$ cat config.mk
export PLATFORM = asap7
export DESIGN_NAME = vga_fb_reader
export DESIGN_NICKNAME = d
export VERILOG_FILES = /design/src/rtl/vga_fb_reader.sv
export SDC_FILE = /design/constraint.sdc
export NUM_CORES = 1
export LEC_CHECK = 0
export ABC_AREA = 1
export ABC_CLOCK_PERIOD_IN_PS = 320
export BUFFER_PORTS_ARGS = -buffer_cell BUFx4_ASAP7_75t_R
export CORE_ASPECT_RATIO = 1.5
export CORE_MARGIN = 2
export CORE_UTILIZATION = 47
export CORNER = BC
export DETAILED_ROUTE_END_ITERATION = 7
export GPL_TIMING_DRIVEN = 0
export PLACE_DENSITY = 0.68
export SYNTH_ARGS = -nofsm -noshare
export SYNTH_HDL_FRONTEND = slang
export SYNTH_SLANG_ARGS = --single-unit
$ cat constraint.sdc
# times in ps, capacitances in fF
create_clock -name i_clk -period 320 [get_ports i_clk]
set_clock_uncertainty 5 [all_clocks]
set_input_delay 32 -clock i_clk [delete_from_list [all_inputs] [get_ports i_clk]]
set_output_delay 32 -clock i_clk [all_outputs]
set_load 0.5 [all_outputs]
$ cat src/rtl/vga_fb_reader.sv
// vga_fb_reader: display-side reader for the dual-clock frame buffer.
// Generates VGA timing on the pixel clock, drives the buffer read port
// (one-cycle read latency) and delivers pixel/hsync/vsync/de aligned with
// a fixed 3-clock pipeline latency.
// Optional build macro: FB_READER_TEST_PATTERN_EN adds an 8-bar test
// pattern selected at run time by i_pattern.
//
// Handshake: there is no valid/ready pair here. o_rd is a plain read
// strobe; the buffer answers on i_bram_data exactly one clock after it
// samples o_rd/o_rd_addr, with no back-pressure in either direction.
module vga_fb_reader #(
    parameter int WIDTH    = 12,
    parameter int H_ACTIVE = 640,
    parameter int H_FP     = 16,
    parameter int H_SYNC   = 96,
    parameter int H_BP     = 48,
    parameter int V_ACTIVE = 480,
    parameter int V_FP     = 10,
    parameter int V_SYNC   = 2,
    parameter int V_BP     = 33,
    parameter int DEPTH    = H_ACTIVE * V_ACTIVE
) (
    input  logic                     i_clk,
    input  logic                     i_rst,
    input  logic                     i_start,
    input  logic                     i_pattern,
    output logic                     o_rd,
    output logic [$clog2(DEPTH)-1:0] o_rd_addr,
    input  logic [WIDTH-1:0]         i_bram_data,
    output logic [WIDTH-1:0]         o_pixel,
    output logic                     o_hsync,
    output logic                     o_vsync,
    output logic                     o_de,
    output logic                     o_frame_start
);

    localparam int H_TOTAL = H_ACTIVE + H_FP + H_SYNC + H_BP;
    localparam int V_TOTAL = V_ACTIVE + V_FP + V_SYNC + V_BP;
    localparam int HW      = $clog2(H_TOTAL);
    localparam int VW      = $clog2(V_TOTAL);
    localparam int AW      = $clog2(DEPTH);

    localparam logic [HW-1:0] H_LAST = HW'(H_TOTAL - 1);
    localparam logic [HW-1:0] H_ACT  = HW'(H_ACTIVE);
    localparam logic [HW-1:0] HS_BEG = HW'(H_ACTIVE + H_FP);
    localparam logic [HW-1:0] HS_END = HW'(H_ACTIVE + H_FP + H_SYNC);
    localparam logic [VW-1:0] V_LAST = VW'(V_TOTAL - 1);
    localparam logic [VW-1:0] V_ACT  = VW'(V_ACTIVE);
    localparam logic [VW-1:0] VS_BEG = VW'(V_ACTIVE + V_FP);
    localparam logic [VW-1:0] VS_END = VW'(V_ACTIVE + V_FP + V_SYNC);
    localparam logic [AW-1:0] A_LAST = AW'(DEPTH - 1);

    localparam logic [0:0] ST_IDLE = 1'b0;
    localparam logic [0:0] ST_RUN  = 1'b1;

    logic [0:0]    state;
    logic [HW-1:0] h_cnt;
    logic [VW-1:0] v_cnt;
    logic [AW-1:0] addr_cnt;

    logic run, active, hs_n, vs_n, fs;
    logic pat_sel;
    logic [WIDTH-1:0] pat_val;

    // stage 1 / stage 2 alignment registers
    logic de_d1, de_d2, hs_d1, hs_d2, vs_d1, vs_d2, fs_d1, fs_d2;
    logic sel_d1, sel_d2;
    logic [WIDTH-1:0] pat_d1, pat_d2;

    // Per-cycle decode of the counter position into video timing signals
    always_comb begin
        run    = (state == ST_RUN);
        active = run && (h_cnt < H_ACT) && (v_cnt < V_ACT);
        hs_n   = !(run && (h_cnt >= HS_BEG) && (h_cnt < HS_END));
        vs_n   = !(run && (v_cnt >= VS_BEG) && (v_cnt < VS_END));
        fs     = run && (h_cnt == '0) && (v_cnt == '0);
    end

`ifdef FB_READER_TEST_PATTERN_EN
    localparam int CW    = WIDTH / 3;
    localparam int BAR_W = H_ACTIVE / 8;

    logic [2:0] bar_k;

    // Bar index h/BAR_W by threshold compare; avoids a divider
    always_comb begin
        bar_k = '0;
        for (int i = 1; i < 8; i++) begin
            if (h_cnt >= HW'(i * BAR_W)) bar_k = 3'(i);
        end
        pat_sel = i_pattern;
        pat_val = {{CW{bar_k[2]}}, {CW{bar_k[1]}}, {CW{bar_k[0]}}};
    end
`else
    logic unused_pattern;

    // Pattern feature compiled out: selection is tied off
    always_comb begin
        pat_sel        = 1'b0;
        pat_val        = '0;
        unused_pattern = i_pattern;
    end
`endif

    // FSM plus h/v/linear-address counters; frame ends go IDLE when i_start is low
    always_ff @(posedge i_clk) begin
        if (i_rst) begin
            state    <= ST_IDLE;
            h_cnt    <= '0;
            v_cnt    <= '0;
            addr_cnt <= '0;
        end else begin
            case (state)
                ST_IDLE: begin
                    if (i_start) state <= ST_RUN;
                end
                default: begin
                    if (active) addr_cnt <= (addr_cnt == A_LAST) ? '0 : addr_cnt + 1'b1;
                    if (h_cnt == H_LAST) begin
                        h_cnt <= '0;
                        if (v_cnt == V_LAST) begin
                            v_cnt <= '0;
                            if (!i_start) state <= ST_IDLE;
                        end else begin
                            v_cnt <= v_cnt + 1'b1;
                        end
                    end else begin
                        h_cnt <= h_cnt + 1'b1;
                    end
                end
            endcase
        end
    end

    // Three-stage output pipeline: read issue, buffer latency, pixel select
    always_ff @(posedge i_clk) begin
        if (i_rst) begin
            o_rd          <= 1'b0;
            o_rd_addr     <= '0;
            de_d1         <= 1'b0;
            de_d2         <= 1'b0;
            hs_d1         <= 1'b1;
            hs_d2         <= 1'b1;
            vs_d1         <= 1'b1;
            vs_d2         <= 1'b1;
            fs_d1         <= 1'b0;
            fs_d2         <= 1'b0;
            sel_d1        <= 1'b0;
            sel_d2        <= 1'b0;
            pat_d1        <= '0;
            pat_d2        <= '0;
            o_pixel       <= '0;
            o_de          <= 1'b0;
            o_hsync       <= 1'b1;
            o_vsync       <= 1'b1;
            o_frame_start <= 1'b0;
        end else begin
            o_rd          <= active && !pat_sel;
            o_rd_addr     <= addr_cnt;
            de_d1         <= active;
            hs_d1         <= hs_n;
            vs_d1         <= vs_n;
            fs_d1         <= fs;
            sel_d1        <= pat_sel;
            pat_d1        <= pat_val;
            de_d2         <= de_d1;
            hs_d2         <= hs_d1;
            vs_d2         <= vs_d1;
            fs_d2         <= fs_d1;
            sel_d2        <= sel_d1;
            pat_d2        <= pat_d1;
            o_pixel       <= de_d2 ? (sel_d2 ? pat_d2 : i_bram_data) : '0;
            o_de          <= de_d2;
            o_hsync       <= hs_d2;
            o_vsync       <= vs_d2;
            o_frame_start <= fs_d2;
        end
    end

endmodule

After elaboration in Yosys (flattened, before gate mapping)
Index checks and enable logic that the tools add are counted.
{ "word_totals": {"latch_bits": 0, "regBits": 83, "elab_cells": 53, "out_inout_bits": 36, "memories": 0, "mem_bits_ro": 0, "in_bits": 16, "mem_bits_rw": 0} }
{ "classes": {"shift": 0, "n_addsub": 3, "order_cmp": 6, "n_reduce_logical": 15, "div_mod_pow": 0, "n_mux": 7, "eq_ne": 3, "multipliers": 0, "n_bitwise": 1} }
{ "op_table": {"columns": ["op", "count"], "rows": [
  ["adder 10 x 1 -> 10 bit, second input constant", 2],
  ["equality test 10 bit, second input constant", 2],
  ["zero test 10 bit", 2],
  ["< comparator 10 bit, second input constant", 2],
  ["< comparator 10 x 9 -> 1 bit, second input constant", 2],
  ["2-to-1 mux 10 bit", 2],
  ["adder 19 x 1 -> 19 bit, second input constant", 1],
  ["equality test 19 bit, second input constant", 1],
  ["2-to-1 mux 19 bit", 1],
  [">= comparator 10 bit, second input constant", 1],
  [">= comparator 10 x 9 -> 1 bit, second input constant", 1],
  ["logical AND 1 bit", 8],
  ["2-to-1 mux 1 bit", 4],
  ["AND reduction 2 bit", 2],
  ["zero test 1 bit", 2],
  ["OR reduction 2 bit", 1],
  ["inverter 1 bit", 1]
]} }

Longest topological paths before layout
Gate-level depths: netlist of run 1.
{ "logic_depth": {"depth_word": 4, "depth_mapped": 10, "ltp_nobuf": 9} }

Worst setup path before layout of run 1
No wires, ideal clock.
{ "synth_path": {"kind": "flip-flop to flip-flop", "from": "register addr_cnt[0]", "to": "register addr_cnt[12]", "path_buffers": 0, "required_time_ps": 299.8, "path_slack_ps": 123.0, "synth_period_minus_slack_ps": 197.0, "t_arrival_ps": 176.8, "setup_ps": 15.2, "stages_incl_launch_ff": 9, "cell_sequence": "DFFHQNx1 > NOR2x1 > NAND2x1 > NOR2x1 > INVx1 > NOR2x2 > NAND2x1 > XNOR2x2 > NOR2x1"} }
{ "synth_between": {"elab_chain_cells": 2, "elab_cells_between_ends": 3, "cone_classes": "add/sub (1); eq/ne (1); mux (1)"} }
{ "synth_rtl": {"columns": ["element", "line", "text"], "rows": [
  ["start, declared", "59", "logic [AW-1:0] addr_cnt;"],
  ["start signal, assigned", "118", "if (active) addr_cnt <= (addr_cnt == A_LAST) ? '0 : addr_cnt + 1'b1;"],
  ["adder 19 x 1 -> 19 bit / equality test 19 bit (equally long branches)", "118", null],
  ["2-to-1 mux 19 bit *", "118", null]
]} }
Every way passes the cells marked *; elsewhere a longest branch is shown, timed or not.
A chain may end at the register's enable or synchronous reset.

Worst setup path in the final report of run 1
{ "layout_path": {"from": "register addr_cnt[0]", "to": "register addr_cnt[15]"} }
The elaborated chain is that of the path after synthesis.

==> run summary, run 1 <==
outcome: finished, final reports clean
Final Util: 58.6%
Clk Latency, worst-skew pair: 49 ps
Root Buffer: BUFx4
Max H-tree Level: 3
GR peak layer: M3
total core area: 110 sq um
clock slew at reported path FFs: 20 ps
Storage cell area: 24.2 sq um
Worst setup SP type: flip-flop
worst reg2reg setup slack: 103 ps
worst reg2reg path depth: 8
Yosys warnings: 1
Layout area overhead: 19.5%
area occupied by multi-input gates: 25.4 sq um
detailed-route wire length: 929 microns
Hold Violations, Final: 0
non-filler cells, final: 596
Overflow after GRT: 0
Syn Inst Count: 422
DR vias: 3288
CP endpoint kind: flip-flop
# clock sinks: 83
Netlist cell types: 33
Nets: 513
n_diodes: 0
Least-Margin Pin Slew: 49.2 ps
combinational fraction of design power: 7.0%
Global Route M2 Usage: 10.1%
DP HPWL: 731 microns
Arr. time, crit path: 249 ps
syn_nets: 438
sw power: 182 uW
Async SR Flop Fraction: 0%
leak pwr: 0.0386 uW
global-route track usage on M4: 1.61%
fill cell count: 588
critical path class: reg2reg
CP max FO: 6
internal power: 508 uW
Post-Syn Area per Cell: 0.127 sq um
Post-DP Area: 61.6 sq um
Post-CTS Setup Inserts: 0
setup total negative slack: 0 ps
RSZ-0062 raised after global routing: no
fin crit period: 217 ps
clock share of power: 35.0%
post-route cell area: 64.3 sq um
Row Count: 47
CTS max path bufs: 2
Max VDD drop: 3170 uV
fmax: 4.60 GHz
final slew viol count: 0
die width: 12.7 microns
share of layout cells above drive strength 1: 29.1%
IO Pins: 52
CTS-repair resized insts: 0
min-delay worst type: in2reg
Inst Count DP: 566
WL per Instance: 1.56 microns
routability cong.: 0.557
PD cells: 10700 nW/um^2
Die Y-Extent: 17.1 microns
DRT Pass-1 Iters: 3
largest net degree at the start of global routing: 16
sequential share of the synthesized area: 45.0%
die area: 218 sq um
synthesized area: 53.8 sq um
relative slew slack: 84.6%
sw frac: 26.4%
DRC violations left: 0
PortBufs: 50
Main synth FF type: DFFHQNx1
number of synthesized register bits: 83
Tot GR Track Use: 5.32%
initial DRC count: 74
Final ANT Viol Nets: 0
CP Data Required Time: 352 ps
Seq pwr share: 58.0%
CTS tree: done
max_cap viols: 0
Hold Crit Depth: 3
CTS Buf Count: 9
Initial Util: 49.1%
Setup-failing EPs final: 0
DR vias/cell: 5.52
fin crit share: 67.9%
M3 layer usage reported by global route: 11.8%
first-pass GRT wire length: 1510 microns
vias in the first global route: 3168
-- repair_timing --
item                                   4_1_cts  5_1_grt
setup endpoints to repair                    0        0
endpoints found under the hold margin       15        0
hold buffers                                14        0
-- placed cells by master, fill, tap and decap left out, types with 7 or more instances in the layout --
cell type / instances
BUFx2: 21
INVx1: 75
NOR2x1: 78
NAND2x1: 41
AO21x1: 9
AND3x1: 27
AND4x1: 7
OA21x2: 9
DFFHQNx1: 83
AND2x2: 21
BUFx4: 59
AOI21x1: 12
OAI21x1: 9
-- worst paths after layout --
check / start / end
hold reg to reg: vs_d2$_SDFF_PP1_ / o_vsync$_SDFF_PP1_
setup / recovery: addr_cnt[0]$_SDFFE_PP0P_ / addr_cnt[15]$_SDFFE_PP0P_
setup reg to reg: addr_cnt[0]$_SDFFE_PP0P_ / addr_cnt[15]$_SDFFE_PP0P_
hold / removal: i_rst / o_rd_addr[4]$_SDFF_PP0_
-- final cells by class --
type	count	area share (%)
multi-input cells	253	39.5
flip-flops and latches	83	37.7
repair buffers	64	9.53
plain buffers	9	1.16
clock inverters	6	0.930
clock buffers	10	1.61
inverters	77	5.35
well taps	94	4.26
-- Yosys cell counts, drive strengths merged, types with 3 or more instances --
cell type | instances | area share (%)
DFFHQN | 83 | 45
NOR2 | 82 | 14
INV | 77 | 6.4
NAND2 | 46 | 8.0
AND3 | 28 | 4.8
AND2 | 21 | 3.4
AOI21 | 12 | 2.6
AO21 | 9 | 1.5
BUF | 9 | 1.4
OA21 | 9 | 1.7
OAI21 | 9 | 2.0
AND4 | 7 | 1.3
NOR3 | 6 | 1.8
OA211 | 3 | 0.65
OR4 | 3 | 0.60
XOR2 | 3 | 0.89
-- worst max-delay path: stages, from the launching register on --
cell      delay [ps]
DFFHQNx1          57
NOR2x1            27
NAND2x1           17
NOR2x1            18
INVx1             17
NOR2x2            13
NAND2x1           16
OAI21x1           19
AOI21x1           14
-- power by group through the flow --
stage | Clock (uW) | Combinational, uW | Sequential, uW
after floorplan | 0 | 30.5 | 416
after global placement | 0 | 44.7 | 416
after detailed placement | 0 | 45.0 | 416
after CTS | 244 | 48.9 | 400
after global routing | 256 | 50.9 | 400
final | 241 | 48.3 | 400
-- sequential cells by signal, indices dropped and copies added, names as in the netlist --
register	cells
vs_d1	1
h_cnt	10
o_vsync	1
addr_cnt	19
o_frame_start	1
v_cnt	10
o_pixel	12
o_rd_addr	19
de_d1	1
de_d2	1
vs_d2	1
o_de	1
hs_d2	1
fs_d2	1
fs_d1	1
run	1
hs_d1	1
o_hsync	1
-- metrics by stage --
| step | hold WS [ps] | total power [uW] | setup WS (ps) |
|---|---|---|---|
| 4_1_cts | 2.10 | 694 | 104 |
| 3_3_place_gp | 25.5 | 461 | 106 |
| 2_1_floorplan | 23.6 | 446 | 123 |
| 6_report | 2.90 | 690 | 103 |
| 5_1_grt | 1.93 | 707 | 96.4 |
| 3_5_place_dp | 25.7 | 461 | 105 |
-- logic make-up (layout without fill, tap and decap cells) --
family                    Yosys count  after routing  synth area share, %
and+or+nand+nor                   201            201                 35.9
buffers and inverters              86            166                 7.78
DFF                                83             83                 45.0
AOI/OAI and AO/OA                  47             47                 9.81
xor gates and xnor gates            5              5                 1.49
-- per-layer routing --
metal,share of wire [%],wire length [microns]
M2,38,350
M3,54,500
M4,4.8,45
M5,3.4,32
M6,0,0
M7,0,0
(Power assumes the default switching activity.)
==> run 2, diff against run 1 <==
--- a/config.mk
+++ b/config.mk
@@ -6,7 +6,7 @@
 export NUM_CORES = 1
 export LEC_CHECK = 0
 export ABC_AREA = 1
-export ABC_CLOCK_PERIOD_IN_PS = 320
+export ABC_CLOCK_PERIOD_IN_PS = 210
 export BUFFER_PORTS_ARGS = -buffer_cell BUFx4_ASAP7_75t_R
 export CORE_ASPECT_RATIO = 1.5
 export CORE_MARGIN = 2
==> constraint.sdc (replaced) <==
# times in ps, capacitances in fF
create_clock -name i_clk -period 210 [get_ports i_clk]
set_clock_uncertainty 5 [all_clocks]
set_input_delay 21 -clock i_clk [delete_from_list [all_inputs] [get_ports i_clk]]
set_output_delay 21 -clock i_clk [all_outputs]
set_load 0.5 [all_outputs]
==> run summary, run 2 (same netlist as run 1, synthesis figures left out) <==
PortBufs: 50 (unchanged)
Clk Latency, worst-skew pair: 49 ps (about the same)
Hold Crit Start: i_rst
DRC violations left: 0 (unchanged)
M4 wire len: 47 microns (+4.4%)
fmax: 4.91 GHz (+6.8%)
WL M2: 350 microns (unchanged)
share of layout cells above drive strength 1: 32.3% (+3.2 points)
slowest stage delay, CP: 41 ps (-16 ps)
die width: 12.7 microns (unchanged)
IO Pins: 52 (unchanged)
most frequent cells in the layout: 81 x DFFHQNx1, 78 x NOR2x1, 75 x INVx1
RSZ-0062 raised after global routing: no
clock slew at reported path FFs: 21 ps (about the same)
Arr. time, crit path: 236 ps (-14 ps)
relative slew slack: 84.6% (about the same)
final slew viol count: 0 (unchanged)
Worst path most repeated cell: NOR2x2
kind of cell adding the most delay to the critical path: simple AND/OR/NAND/NOR gates
die area: 218 sq um (unchanged)
Crit-path slowest cell: DFFHQNx1
routability cong.: 0.557 (unchanged)
n_diodes: 0 (unchanged)
detailed-route wire length: 951 microns (+2.4%)
CP max FO: 6 (unchanged)
Final ANT Viol Nets: 0 (unchanged)
Hold Crit Depth: 4 (+1)
Setup-failing EPs final: 0 (unchanged)
PD cells: 16200 nW/um^2 (+51%)
Inst Count DP: 566 (unchanged)
Hold Crit Endpoint: o_rd_addr[4]$_SDFF_PP0_
Die Y-Extent: 17.1 microns (unchanged)
total core area: 110 sq um (unchanged)
fin crit period: 204 ps (-13.8 ps)
DP HPWL: 731 microns (unchanged)
first-pass GRT wire length: 1540 microns (+2.0%)
Top Layer Used: M5
non-filler cells, final: 617 (+3.5%)
worst path bufs/invs: 2 (+1)
min-delay worst type: in2reg
DR vias: 3387 (+3.0%)
Layout area overhead: 22.6%
Least-Margin Pin Slew: 49.2 ps (-0.0115 ps)
DRT Pass-1 Iters: 3 (unchanged)
largest net degree at the start of global routing: 16 (unchanged)
Worst Slack Setup Final: 6.39 ps (-96.2 ps)
critical path class: reg2reg
vias in the first global route: 3235 (+2.1%)
Hold Violations, Final: 0 (unchanged)
Root Buffer: BUFx4
worst reg2reg setup slack: 6 ps (-96 ps)
initial DRC count: 77 (+4.1%)
Row Count: 47 (unchanged)
Place WS: -4.78 ps (-110 ps)
CTS Buf Count: 9 (unchanged)
worst path cell trace: BUFx6f > INVx5 > NAND2x2 > NOR2x2 > NAND3x2 > NOR2x2 > NAND2x1 > OAI21x1 > AOI21x1
Overflow after GRT: 0 (unchanged)
Worst R2R Start: run$_SDFF_PP0_
CTS max path bufs: 2 (unchanged)
reg2reg end: addr_cnt[15]$_SDFFE_PP0P_
Nets: 534 (+4.1%)
M3 WL: 521 microns (+4.2%)
# clock sinks: 83 (unchanged)
DR vias/cell: 5.49 (-0.50%)
max_cap viols: 0 (unchanged)
Max H-tree Level: 3 (unchanged)
Tot GR Track Use: 5.43% (+0.11 points)
worst reg2reg path depth: 9 (+1)
Initial Util: 49.1% (unchanged)
CTS tree: done
most common cell after layout, fill and taps aside: DFFHQNx1
CP endpoint kind: flip-flop
outcome: finished, final reports clean
Max VDD drop: 4850 uV (+53%)
Largest regs: addr_cnt: 19 flops, o_rd_addr: 19 flops, o_pixel: 12 flops
Final Util: 60.1% (+1.5 points)
Worst setup SP type: flip-flop
leak pwr: 0.0398 uW (+3.1%)
fin crit share: 97.0% (+29 points)
CP Data Required Time: 242 ps (-110 ps)
WL per Instance: 1.54 microns (-1.1%)
[run 2: worst min-delay path, delay by kind of cell]
family                 cells  cell delay (ps)
buffers and inverters      3               41
and+or+nand+nor            1                8
[run 2: metal layers]
metal,GRT usage (%),vias to the layer above
M7,0,-
M6,0,0
M5,2.11,0
M4,1.61,35
M3,12.2,116
M2,10.2,1742
M1,-,1494
[run 2: worst max path at each step]
| stage | startpoint | end | slack [ps] | depth (start not counted) |
|---|---|---|---|---|
| 2_1_floorplan | addr_cnt[0]$_SDFFE_PP0P_ | addr_cnt[12]$_SDFFE_PP0P_ | 13 | 8 |
| 3_3_place_gp | addr_cnt[0]$_SDFFE_PP0P_ | addr_cnt[12]$_SDFFE_PP0P_ | -4 | 8 |
| 3_5_place_dp | addr_cnt[0]$_SDFFE_PP0P_ | addr_cnt[12]$_SDFFE_PP0P_ | -5 | 8 |
| 4_1_cts | addr_cnt[0]$_SDFFE_PP0P_ | addr_cnt[15]$_SDFFE_PP0P_ | 2 | 8 |
| 5_1_grt | run$_SDFF_PP0_ | v_cnt[6]$_SDFFE_PP0P_ | 0.9 | 9 |
| 6_report | run$_SDFF_PP0_ | addr_cnt[15]$_SDFFE_PP0P_ | 6 | 9 |
[run 2: report_power, final]
group          total [uW]  switching (uW)  leakage, uW  internal (uW)
sequential            609            6.35       0.0135            603
clock                 367             231      0.00124            137
combinational        88.4            43.4       0.0250           45.0
total                1070             280       0.0398            785
[run 2: per-stage QoR]
| stage | area [sq um] | hold WS (ps) | power (uW) | setup TNS, ps |
|---|---|---|---|---|
| final | 65.9 | 4.31 | 1070 | 0 |
| after global routing | 65.9 | 3.81 | 1090 | 0 |
| after CTS | 65.3 | 3.91 | 1060 | 0 |
| after detailed placement | 61.6 | 25.7 | 703 | -9.75 |
| after global placement | 61.6 | 25.5 | 702 | -8.00 |
| after floorplan | 53.8 | 12.6 | 680 | 0 |
[run 2: layout make-up]
type	count	area, sq um
clock inverters	6	0.598
multi-input cells	253	25.4
flip-flops and latches	83	24.2
inverters	77	3.44
plain buffers	9	0.744
well taps	94	2.74
clock buffers	10	1.04
repair buffers	85	7.76
fillers	587	43.7
[run 2: timing repair]
action	in CTS	in global routing
setup buffers	0	7
endpoints found under the hold margin	15	0
gates resized for setup	1	1
hold buffers	28	0
endpoints found under the setup margin	4	5
pin swaps	0	3
==> run 3, diff against run 2 <==
--- a/config.mk
+++ b/config.mk
@@ -5,16 +5,16 @@
 export SDC_FILE = /design/constraint.sdc
 export NUM_CORES = 1
 export LEC_CHECK = 0
-export ABC_AREA = 1
 export ABC_CLOCK_PERIOD_IN_PS = 210
 export BUFFER_PORTS_ARGS = -buffer_cell BUFx4_ASAP7_75t_R
 export CORE_ASPECT_RATIO = 1.5
 export CORE_MARGIN = 2
 export CORE_UTILIZATION = 47
 export CORNER = BC
+export CTS_BUF_LIST = BUFx8_ASAP7_75t_R BUFx16f_ASAP7_75t_R
 export DETAILED_ROUTE_END_ITERATION = 7
 export GPL_TIMING_DRIVEN = 0
-export PLACE_DENSITY = 0.68
+export PLACE_DENSITY = 0.69
 export SYNTH_ARGS = -nofsm -noshare
 export SYNTH_HDL_FRONTEND = slang
 export SYNTH_SLANG_ARGS = --single-unit
==> run summary, run 3 <==
outcome: finished with violations
failing checks: setup timing
Place WS: -21.2 ps (-16.5 ps)
top-count cell post-synth: DFFHQNx1
CP endpoint kind: flip-flop
Root Buffer: BUFx8
top post-synthesis cells by area: DFFHQNx1 50%, AND2x2 6.0%, NOR2x1 6.0%, INVx1 5.6%, XNOR2x2 5.3%
CTS tree: done
number of synthesized register bits: 83 (unchanged)
Setup-failing EPs final: 1 (+1)
DRC violations left: 0 (unchanged)
largest net degree at the start of global routing: 14 (-2)
RSZ-0062 raised after global routing: yes
Inst Count DP: 493 (-13%)
Arr. time, crit path: 241 ps (+5 ps)
final slew viol count: 0 (unchanged)
relative slew slack: 84.3% (-0.38 points)
min-delay worst type: in2reg
fmax: 4.69 GHz (-4.5%)
Worst setup SP type: flip-flop
Crit-path slowest cell: OR5x1
Post-DP Area: 55.9 sq um (-9.3%)
Max H-tree Level: 3 (unchanged)
Final Total Pwr: 1180 uW (+11%)
initial DRC count: 93 (+21%)
routability cong.: 0.552 (-0.93%)
slowest stage delay, CP: 43 ps (+2 ps)
vias in the first global route: 2904 (-10%)
Syn Inst Count: 353 (-16%)
CP Data Required Time: 238 ps (-4 ps)
non-filler cells, final: 534 (-13%)
Clk Latency, worst-skew pair: 41 ps (-7 ps)
fin crit period: 213 ps (+9.49 ps)
Hold Violations, Final: 0 (unchanged)
Final ANT Viol Nets: 0 (unchanged)
DR vias/cell: 5.57 (+1.5%)
critical path class: reg2reg
clock slew at reported path FFs: 13 ps (-7 ps)
Yosys warnings: 1 (unchanged)
CTS max path bufs: 2 (unchanged)
Max VDD drop: 5030 uV (+3.7%)
post-route cell area: 60.7 sq um (-8.0%)
Least-Margin Pin Slew: 50.4 ps (+1.21 ps)
die area: 201 sq um (-7.8%)
DP HPWL: 622 microns (-15%)
Main synth FF type: DFFHQNx1
syn_nets: 369 (-16%)
Async SR Flop Fraction: 0% (unchanged)
CTS Buf Count: 9 (unchanged)
sequential share of the synthesized area: 50.4% (+5.4 points)
die width: 12.3 microns (-3.8%)
top cell type's share of synthesized area: 50.4% (+5.4 points)
share of layout cells above drive strength 1: 39.4% (+7.1 points)
synthesized area: 48.0 sq um (-11%)
PortBufs: 50 (unchanged)
CP max FO: 7 (+1)
Synth top cells by count: 83 x DFFHQNx1, 62 x INVx1, 33 x AND2x2, 33 x NOR2x1, 18 x AND3x1
DR vias: 2976 (-12%)
Worst Slack Setup Final: -3.10 ps (-9.49 ps)
Overflow after GRT: 0 (unchanged)
Row Count: 45 (-4.3%)
Post-Syn Area per Cell: 0.136 sq um (+6.7%)
worst path cell trace: OR5x1 > OR4x1 > BUFx6f > OR3x1 > XOR2x2 > AND2x2
max_cap viols: 0 (unchanged)
Die Y-Extent: 16.4 microns (-4.2%)
setup total negative slack: -3.10 ps (-3.10 ps)
Netlist cell types: 26 (-21%)
PD cells: 19500 nW/um^2 (+21%)
leak pwr: 0.0396 uW (-0.41%)
detailed-route wire length: 809 microns (-15%)
Synth area leader: DFFHQNx1
fin crit share: 101% (+4.5 points)
# clock sinks: 83 (unchanged)
total core area: 99.1 sq um (-9.6%)
WL per Instance: 1.51 microns (-1.7%)
Tot GR Track Use: 5.15% (-0.28 points)
first-pass GRT wire length: 1330 microns (-14%)
Initial Util: 48.5% (-0.58 points)
Layout area overhead: 26.3%
Nets: 455 (-15%)
most common cell after layout, fill and taps aside: DFFHQNx1
Largest regs: addr_cnt: 19 flops, o_rd_addr: 19 flops, o_pixel: 12 flops
DRT Pass-1 Iters: 4 (+1)
most frequent cells in the layout: 81 x DFFHQNx1, 62 x INVx1, 50 x BUFx4
n_diodes: 0 (unchanged)
IO Pins: 52 (unchanged)
[run 3: cell count changes in the layout (fill, tap and decap cells not counted), moves of 8 or more]
cell,delta
XNOR2x2,+14
INVx1,-13
BUFx4,-9
AND3x1,-9
NAND2x1,-27
NOR2x1,-45
BUFx2,-11
AND2x2,+12
AND4x1,+8
BUFx8,+12
OR4x1,+10
[run 3: logic make-up (layout without fill, tap and decap cells)]
group,count (synthesis),after routing,synth area share (%)
and+or+nand+nor,156,156,30.5
DFF,83,83,50.4
buffers and inverters,77,168,8.26
xor gates and xnor gates,22,22,7.38
AOI/OAI and AO/OA,15,15,3.43
[run 3: final cells by class]
type | instances | area (sq um)
Fill cell | 520 | 38.4
Buffer | 14 | 1.15
Sequential cell | 83 | 24.2
Tap cell | 90 | 2.62
Clock buffer | 13 | 2.42
Inverter | 62 | 2.71
Timing Repair Buffer | 76 | 7.25
Multi-Input combinational cell | 193 | 20.1
Clock inverter | 3 | 0.190
[run 3: report_power, final]
group	leakage (uW)	switching, uW	internal [uW]
Sequential	0.0135	4.41	606
Combinational	0.0238	26.2	33.6
Clock	0.00227	208	305
[run 3: routing by layer]
metal	wire, microns	track usage (%)	up-vias
M1	-	-	1290
M2	274	8.92	1524
M3	449	12.0	123
M4	52	1.63	39
M5	34	2.27	0
M6	0	0	0
M7	0	0	-
[run 3: path summary, 6_finish.rpt]
| path | startpoint | end | slack (ps) | depth (start not counted) |
|---|---|---|---|---|
| worst min-delay path | i_bram_data[8] | o_pixel[8]$_SDFF_PP0_ | 5 | 3 |
| worst min register to register | hs_d2$_SDFF_PP1_ | o_hsync$_SDFF_PP1_ | 26 | 1 |
| worst max-delay path | h_cnt[3]$_SDFFE_PP0P_ | v_cnt[6]$_SDFFE_PP0P_ | -3 | 6 |
| worst max register to register | h_cnt[3]$_SDFFE_PP0P_ | v_cnt[6]$_SDFFE_PP0P_ | -3 | 6 |
[run 3: critical path: cells and delay by family (launching register included)]
kind,cells,cell delay [ps]
simple gates,4,114
xor+xnor,1,25
flops,1,43
buf+inv,1,17
[run 3: timing repair]
item / 4_1_cts / 5_1_grt
endpoints found under the hold margin: 13 / 0
hold buffers: 13 / 0
gates resized for setup: 4 / 1
setup buffers: 10 / 3
pin swaps: 12 / 3
endpoints found under the setup margin: 14 / 17
[run 3: through the flow]
stage | hold WS (ps) | utilization [%]
3_5_place_dp | 25.6 | 56.5
4_1_cts | 4.31 | 61.1
6_report | 5.18 | 61.2
5_1_grt | 3.14 | 61.2
3_3_place_gp | 25.5 | 56.5
2_1_floorplan | 18.9 | -
